[src/rtl/chunked_add_sub.sv]
// Multi-cycle adder/subtractor: processes CHUNK bits per clock, LSB chunk first.
// Result doubles as the accumulator for the accumulate modes.
module chunked_add_sub #(
  parameter int WIDTH = 16,
  parameter int CHUNK = 4
) (
  input  logic             Clk,
  input  logic             Reset,
  input  logic             Start,
  input  logic [1:0]       Mode,
  input  logic [WIDTH-1:0] OpX,
  input  logic [WIDTH-1:0] OpY,
  output logic             Busy,
  output logic             Done,
  output logic [WIDTH-1:0] Result,
  output logic             CarryOut,
  output logic             Overflow,
  output logic             Zero,
  output logic [1:0]       fsm_state
);

  localparam int N  = WIDTH / CHUNK;
  localparam int CW = (N > 1) ? $clog2(N) : 1;

  localparam logic [1:0] IDLE = 2'd0;
  localparam logic [1:0] RUN  = 2'd1;
  localparam logic [1:0] DONE = 2'd2;

  logic [1:0]             state;
  logic [CW-1:0]          cnt;
  logic [WIDTH-1:0]       a_reg;
  logic [WIDTH-1:0]       b_reg;
  logic [WIDTH-1:0]       sum_reg;
  logic                   carry;
  logic [CHUNK:0]         chunk_sum;
  logic [WIDTH+CHUNK-1:0] sum_ext;
  logic [WIDTH-1:0]       new_result;
  logic                   last;
  logic                   msb_overflow;

  // Operands shift right each cycle so the active chunk is always at bit 0;
  // the sum shifts in from the top and is complete after N steps.
  assign chunk_sum  = {1'b0, a_reg[CHUNK-1:0]} + {1'b0, b_reg[CHUNK-1:0]}
                    + {{CHUNK{1'b0}}, carry};
  assign sum_ext    = {chunk_sum[CHUNK-1:0], sum_reg};
  assign new_result = sum_ext[WIDTH+CHUNK-1:CHUNK];
  assign last       = (cnt == CW'(N - 1));

  // a^b^sum at the MSB recovers the carry into the MSB.
  assign msb_overflow = a_reg[CHUNK-1] ^ b_reg[CHUNK-1] ^ chunk_sum[CHUNK-1]
                      ^ chunk_sum[CHUNK];

  always_ff @(posedge Clk or posedge Reset) begin
    if (Reset) begin
      state    <= IDLE;
      cnt      <= '0;
      a_reg    <= '0;
      b_reg    <= '0;
      sum_reg  <= '0;
      carry    <= 1'b0;
      Result   <= '0;
      CarryOut <= 1'b0;
      Overflow <= 1'b0;
      Zero     <= 1'b0;
    end else begin
      case (state)
        IDLE, DONE: begin
          if (Start) begin
            a_reg <= Mode[1] ? Result : OpX;
            b_reg <= OpY ^ {WIDTH{Mode[0]}};
            carry <= Mode[0];
            cnt   <= '0;
            state <= RUN;
          end else begin
            state <= IDLE;
          end
        end
        RUN: begin
          a_reg   <= a_reg >> CHUNK;
          b_reg   <= b_reg >> CHUNK;
          sum_reg <= new_result;
          carry   <= chunk_sum[CHUNK];
          cnt     <= cnt + CW'(1);
          if (last) begin
            Result   <= new_result;
            CarryOut <= chunk_sum[CHUNK];
            Overflow <= msb_overflow;
            Zero     <= (new_result == '0);
            state    <= DONE;
          end
        end
        default: state <= IDLE;
      endcase
    end
  end

  assign Busy      = (state == RUN);
  assign Done      = (state == DONE);
  assign fsm_state = state;

endmodule

[config.mk]
export PLATFORM = asap7
export DESIGN_NAME = chunked_add_sub
export DESIGN_NICKNAME = d
export VERILOG_FILES = /design/src/rtl/chunked_add_sub.sv
export SDC_FILE = /design/constraint.sdc
export NUM_CORES = 1
export LEC_CHECK = 0
export BUFFER_PORTS_ARGS = -buffer_cell BUFx2_ASAP7_75t_R
export CAP_MARGIN = 10
export CORE_UTILIZATION = 45
export CORNER = BC
export DETAILED_ROUTE_END_ITERATION = 7
export PLACE_DENSITY = 0.78
export SKIP_CTS_REPAIR_TIMING = 1
export SLEW_MARGIN = 20
export SYNTH_ARGS = -nofsm -noshare
export SYNTH_HDL_FRONTEND = slang
export SYNTH_SLANG_ARGS = --single-unit
[constraint.sdc]
# times in ps, capacitances in fF
create_clock -name Clk -period 620 [get_ports Clk]
set_clock_uncertainty 10 [all_clocks]
set_input_delay 124 -clock Clk [delete_from_list [all_inputs] [get_ports Clk]]
set_output_delay 124 -clock Clk [all_outputs]
set_load 0.5 [all_outputs]
* Word level (Yosys, flattened, before mapping)
Cells that the tools add are included.
** Word-level totals
- Latch bits :: 0
- Bits in read-only memories :: 0
- Output and inout bits :: 23
- Bits of input ports :: 37
- Memories :: 0
- Flip-flop bits (word level) :: 72
- Word-level logic and storage cells :: 40
- RAM bits :: 0
** Cells by class
- Add/subtract/negate cells :: 3
- Shifts and indexed selects :: 0
- Equality and inequality tests :: 5
- Mux-type cells :: 12
- Multiply operators :: 0
- Bitwise operators :: 4
- $lt $le $gt $ge :: 0
- Reduce and logical (&&, ||, !) cells :: 6
- Div/mod/pow operators :: 0
** Operators with widths (count)
- case mux 16 bit (2 select lines) :: 2
- two-way mux 16 bit :: 3
- logical NOT 16 bit :: 1
- bitwise XOR 16 bit :: 1
- case mux 2 bit (2 select lines) :: 2
- adder 4 x 4 -> 5 bit :: 1
- adder 5 x 1 -> 5 bit :: 1
- equality test 2 bit (second input constant) :: 2
- two-way mux 2 bit :: 2
- AND reduction 2 bit :: 2
- bitwise XOR 1 bit :: 3
- adder 2 x 1 -> 2 bit (second input constant) :: 1
- equality test 2 x 1 -> 1 bit (second input constant) :: 1
- logical NOT 2 bit :: 1
- two-way mux 1 bit :: 2
- != test 2 x 1 -> 1 bit (second input constant) :: 1
- != test 2 bit (second input constant) :: 1
- case mux 1 bit (2 select lines) :: 1
- nonzero test 2 bit :: 1
- OR reduction 2 bit :: 1

* Logic depth before layout (Yosys ltp)
Gate-level depths: netlist of run 1.
- Depth after elaboration :: 4
- Depth in mapped cells :: 9
- Depth with buffers taken out :: 9

* Least setup slack after synthesis of run 1
OpenSTA, ideal clock, no wires.
- Path kind :: reg2reg
- Start :: reg b_reg[0]
- End :: reg Zero
- Data required time :: 595.4 ps
- Arrival time :: 238.3 ps
- Buffers on the path :: 0
- Setup time :: 14.6 ps
- Cell stages (with the launch flop) :: 10
- Period minus slack after synthesis :: 263.0 ps
- Path slack :: 357.0 ps
- Path through :: DFFASRHQNx1 -> INVx1 -> FAx1 -> MAJx2 -> MAJx2 -> INVx1 -> FAx1 -> AND4x1 -> AND4x1 -> AO21x2
** Between the ends
- Cells in the longest elaborated chain, start to end :: 3
** Ends and longest elaborated chain
- from (decl) :: line 32 : logic [WIDTH-1:0] b_reg;
- from (signal assigned) :: line 70 : b_reg <= OpY ^ {WIDTH{Mode[0]}};
- from (signal assigned) :: line 80 : b_reg <= b_reg >> CHUNK;
- adder 4 x 4 -> 5 bit :: line 43 : assign chunk_sum = {1'b0, a_reg[CHUNK-1:0]} + {1'b0, b_reg[CHUNK-1:0]}
- adder 5 x 1 -> 5 bit :: line 44 : + {{CHUNK{1'b0}}, carry};
- logical NOT 16 bit :: line 88 : Zero <= (new_result == '0);
- to (signal assigned) :: line 88
- to (decl) :: line 18 : output logic Zero,
Every way passes these cells.
A chain may end at the register's enable or synchronous reset.

* Worst setup path after layout of run 1
- Start :: reg state[0], in the netlist fsm_state[0]
- End :: out Busy
** Between the ends
- Cells in the longest elaborated chain, start to end :: 1
** Ends and longest elaborated chain
- from (decl) :: line 29 : logic [1:0] state;
- from (signal assigned) :: line 55 : state <= IDLE;
- from (signal assigned) :: line 73 : state <= RUN;
- from (signal assigned) :: line 75 : state <= IDLE;
- equality test 2 x 1 -> 1 bit :: line 97 : assign Busy = (state == RUN);
- to (decl) :: line 13 : output logic Busy,
Every way passes these cells.

==> results of run 1 <==
[metrics by stage]
stage           util  hold slack, ps  total power [mW]  instance area [sq um]  instances
6_report       0.545            27.8             0.896                   61.0        531
5_1_grt        0.545            29.1             0.925                   61.0        531
4_1_cts        0.545            28.0             0.896                   61.0        531
3_5_place_dp   0.528            27.8             0.767                   59.1        515
3_3_place_gp   0.528            27.3             0.760                   59.1        515
2_1_floorplan      -            26.5             0.716                   54.5        398
[critical path, stage by stage (launching register included)]
cell         delay [ps]
DFFASRHQNx1          70
INVx2                41
NAND2x1              22
INVx1                 8
BUFx2                14
[synth_stat cells]
master	n	share of area
OR4x2	1	0.0023
INVx2	1	0.0011
AO32x1	15	0.034
XNOR2x2	19	0.059
NAND2x2	1	0.0028
AO21x2	1	0.0020
BUFx4f	1	0.0023
OA22x2	10	0.028
XOR2x2	1	0.0031
FAx1	3	0.012
AND2x2	21	0.036
AND5x1	1	0.0023
AND3x1	11	0.019
INVx4	1	0.0017
OAI21x1	12	0.027
MAJx2	2	0.0051
AOI21x1	10	0.023
TIEHIx1	1	0.00085
OAI22x1	7	0.020
NAND2x1	19	0.032
OA21x2	19	0.038
AO221x1	1	0.0028
NOR2x1	2	0.0034
DFFASRHQNx1	68	0.50
AND4x1	4	0.0079
AO21x1	34	0.058
OR3x1	1	0.0017
BUFx6f	3	0.0085
INVx5	1	0.0020
BUFx12f	1	0.0051
BUFx3	4	0.0068
INVx1	43	0.036
BUFx2	12	0.017
[report_power, final]
group | internal, mW | leakage [nW] | switching, mW | total [mW]
Combinational | 0.208 | 19.0 | 0.216 | 0.424
Sequential | 0.275 | 7.90 | 0.0666 | 0.342
Clock | 0.0675 | 1.55 | 0.0630 | 0.131
[kinds of logic after synthesis]
logic type / Yosys count
flip-flops: 68
AO/OA/AOI/OAI: 109
adder cells (fa/ha/maj): 5
other: 1
AND/OR/NAND/NOR: 61
buffers and inverters: 67
XOR/XNOR: 20
[layer usage]
layer  wire, um  up-vias
M5           47        0
M4          100       56
M2          351     1933
M3          515      249
M7            0        -
M1            -     1273
M6            0        0
[worst max path at each step]
| stage | endpoint | slack [ps] | cells past startpoint |
|---|---|---|---|
| after floorplan | Zero | 357 | 9 |
| after global placement | a_reg[1] | 324 | 5 |
| after detailed placement | a_reg[1] | 321 | 5 |
| after CTS | Busy | 280 | 4 |
| after global routing | Busy | 271 | 4 |
| final | Busy | 277 | 4 |
[layout make-up]
cell class	count	area (sq um)	share of cell area
Multi-Input combinational cell	195	21.5	0.353
Tap cell	78	2.27	0.0373
Clock buffer	12	1.56	0.0256
Sequential cell	68	25.8	0.422
Timing Repair Buffer	60	4.39	0.0719
Clock inverter	4	0.350	0.00573
Inverter	46	2.14	0.0351
Tie cell	68	2.97	0.0487
==> run metrics, run 1 <==
clock-pin slew on the worst setup and hold paths 17 ps; post-synthesis simple-gate area fraction 0.107; CTS buffer count 9; FP Rows 39; most frequent cells in the layout DFFASRHQNx1 (68), TIEHIx1 (68), BUFx2 (59); final number of setup-violating endpoints 0; maximum capacitance violations 0; routing usage on M4 0.0176; GRT M3 Usage 0.151; worst skew pair latency 47 ps; Starting Density 0.460; grt ovf 0; first-pass GRT wire length between 1.5 and 2 mm; Nets 488; Hold Path Class reg -> reg; crit path kind reg -> out; Setup TNS Final 0 ps; Reg2Reg Setup Slack about 340 ps; mean post-synth cell area approximately 0.16 sq um; power density cells roughly 15000 nW/um^2; flops & latches, synth 68; share of cells above drive strength 1 0.342; # DRC 0; TritonCTS clock tree built; Pins Over Slew Limit 0; sequential area share after synthesis 0.500; crit path time final roughly 340 ps; Die H ~13 um; gpl congestion 0.588; Worst Hold Depth 1; Setup WS pre-CTS approximately 320 ps; CP Capture Type primary output; gr usage total 0.0779; Peak Freq slightly below 3000 MHz; CTS H-tree lvls 3; initial DRC count 155; Ports 60; maximum clock path buffer count 2; worst-case reg-to-reg path depth 9; PnR worst setup slack around 280 ps; M2 GRT Util 0.181; Die ar. ~160 sq um; Worst EP arrival roughly 210 ps; DR vias about 3500; YS warnings 1; fraction of synthesized cell area in xor and xnor cells 0.0622; largest net degree at the start of global routing a little under 70; diode count 0; Detail Route Antenna Nets 0; adder-cell share of the synthesized area 0.0170; Syn Inst Count 331; vias in the first global route ~3400; Hold Fails Final Rpt 0; DP Wirelength approximately 730 um; Critical Path RT approximately 490 ps; fillers 566; Hold EP b_reg[5]; Mapped Area 51.5 sq um; Vias/cell 6.61; Tightest Pin Transition 248 ps; Critical path origin fsm_state[0]; WL/cell 1.91 um; Crit Reg-Reg Startpoint b_reg[0]; P&R area growth vs syn 18.4%; maximum vdd drop 5270 uV; area of the core between 100 and 150 sq um; I/O Buffers a little under 60; clk sinks 68; Startpoint Class register; Die Wd 12.7 um; status finished clean; crit share post-route 0.554; Lkg Pwr between 20 and 30 nW; post-synthesis compound-gate area fraction 0.232; main combinational cell family by area after synthesis compound AO/OA/AOI/OAI gates; Max-slew headroom 0.226; Distinct cells, synth 33; reg-to-reg endpoint Zero; RSZ-0062 raised after global routing false; first-pass iteration count of the detailed router 3; busiest grt layer M2; Clock Tree Root BUFx4; drt total wl between 1 and 1.5 mm; critical-path maximum fanout 25; Hold Path Origin b_reg[5]
Note: power is estimated with default switching activity, not from simulation.
==> run 2, diff against run 1 <==
--- a/config.mk
+++ b/config.mk
@@ -10,7 +10,7 @@
 export CORE_UTILIZATION = 45
 export CORNER = BC
 export DETAILED_ROUTE_END_ITERATION = 7
-export PLACE_DENSITY = 0.78
+export PLACE_DENSITY = 0.8
 export SKIP_CTS_REPAIR_TIMING = 1
 export SLEW_MARGIN = 20
 export SYNTH_ARGS = -nofsm -noshare
==> constraint.sdc (replaced) <==
# times in ps, capacitances in fF
create_clock -name Clk -period 287 [get_ports Clk]
set_clock_uncertainty 10 [all_clocks]
set_input_delay 57.4 -clock Clk [delete_from_list [all_inputs] [get_ports Clk]]
set_output_delay 57.4 -clock Clk [all_outputs]
set_load 0.5 [all_outputs]
==> run metrics, run 2 (same netlist as run 1, synthesis figures left out) <==
I/O Buffers 59; gpl congestion around 0.6; crit share post-route 0.979; status finished clean; PnR worst setup slack 6.02 ps; Hold Path Class in -> async; crit path kind reg -> reg; critical path's largest stage delay 54 ps; Starting Density 0.460; maximum vdd drop between 8000 and 9000 uV; DP Wirelength just under 800 um; CTS buffer count 9; Vias/cell 6.59; Peak Freq between 3000 and 4000 MHz; Crit Reg-Reg Startpoint b_reg[0]; Reg power frac 0.379; diode count 0; share of cells above drive strength 1 0.348; Ports 60; crit path capture Zero; Comb pwr share 0.490; Clock Tree Root BUFx4; Pins Over Slew Limit 0; Die H 12.7 um; Critical path origin b_reg[0]; clk sinks about 70; Hold Fails Final Rpt 0; CP Depth 9; Max-slew headroom 0.749; Clock power frac 0.131; total power draw between 1.5 and 2 mW; Critical Path Slowest Stage Cell FAx1; initial DRC count between 100 and 150; Die Wd 12.7 um; switching pwr about 0.73 mW; grt ovf 0; largest net degree at the start of global routing 37; first-pass iteration count of the detailed router 4; Nets 493; P&R area growth vs syn 18.9%; final number of setup-violating endpoints 0; Worst EP arrival around 300 ps; WL/cell 1.94 um; crit path time final 281 ps; Switching Share 0.383; TritonCTS clock tree built; Tightest Pin Transition around 80 ps; worst hold slack between 10 and 15 ps; Reg2Reg Setup Slack about 6.0 ps; fillers between 500 and 600; reg-to-reg endpoint Zero; Setup TNS Final 0 ps; RSZ-0062 raised after global routing false; critical-path maximum fanout 3; Pint about 1.2 mW; worst-case reg-to-reg path depth 9; drt total wl 1.04 mm; maximum clock path buffer count 2; Setup WS pre-CTS approximately 12 ps; FP Rows 39; CP cell instances INVx1, FAx1, MAJx2, MAJx2, INVx1, FAx1, AND4x1, AND4x1, AO21x2; Startpoint Class register; Lkg Pwr between 20 and 30 nW; power density cells approximately 31000 nW/um^2; gr usage total 0.0810; DR vias approximately 3500; Die ar. 161 sq um; final core utilization 0.547; maximum capacitance violations 0; vias in the first global route approximately 3400; CP Capture Type register; cell family with most CP delay adder cells; worst skew pair latency ~46 ps; first-pass GRT wire length 1.67 mm; most frequent cells in the layout DFFASRHQNx1 (68), TIEHIx1 (68), BUFx2 (61); # DRC 0; Critical Path RT ~300 ps; Detail Route Antenna Nets 0; clock-pin slew on the worst setup and hold paths between 15 and 20 ps; area of the core ~110 sq um; CTS H-tree lvls 3; CP bufs+invs 2
run 2: worst min path at each step:
stage	start	depth (start not counted)	end
floorplan	b_reg[10]	1	b_reg[10]
global placement	b_reg[5]	1	b_reg[5]
detailed placement	b_reg[9]	1	b_reg[9]
CTS	Reset	2	b_reg[13]
global route	Reset	2	b_reg[13]
finish	Reset	2	b_reg[9]
run 2: power groups by stage:
stage | registers [mW] | clock network (mW) | logic [mW]
4_1_cts | 0.726 | 0.252 | 0.938
3_5_place_dp | 0.735 | 0 | 0.934
6_report | 0.726 | 0.250 | 0.938
3_3_place_gp | 0.732 | 0 | 0.922
5_1_grt | 0.735 | 0.263 | 0.982
2_1_floorplan | 0.713 | 0 | 0.834
run 2: cell type report:
class,instances,area (sq um),share of cell area
Clock inverter,1,0.0729,0.00119
Clock buffer,14,1.59,0.0259
Sequential cell,68,25.8,0.421
Tie cell,68,2.97,0.0485
Multi-Input combinational cell,195,21.5,0.352
Inverter,46,2.14,0.0350
Tap cell,78,2.27,0.0371
Timing Repair Buffer,65,4.88,0.0797
run 2: routing by layer:
metal,track usage,wire [um]
M2,0.181,334
M3,0.157,518
M4,0.0234,128
M5,0.0388,58
M6,0,0
M7,0,0
run 2: metrics by stage:
stage	instances	instance area, sq um
global route	535	61.3
global placement	520	59.6
detailed placement	520	59.6
CTS	535	61.3
floorplan	398	54.5
finish	535	61.3
run 2: worst register-to-register path, delay by kind of cell (launching register included):
| kind | cells | stage delay, ps |
|---|---|---|
| adder cells (fa/ha/maj) | 4 | 130 |
| AO/OA/AOI/OAI | 1 | 13 |
| AND/OR/NAND/NOR | 2 | 51 |
| buffers and inverters | 2 | 24 |
| flip-flops | 1 | 40 |
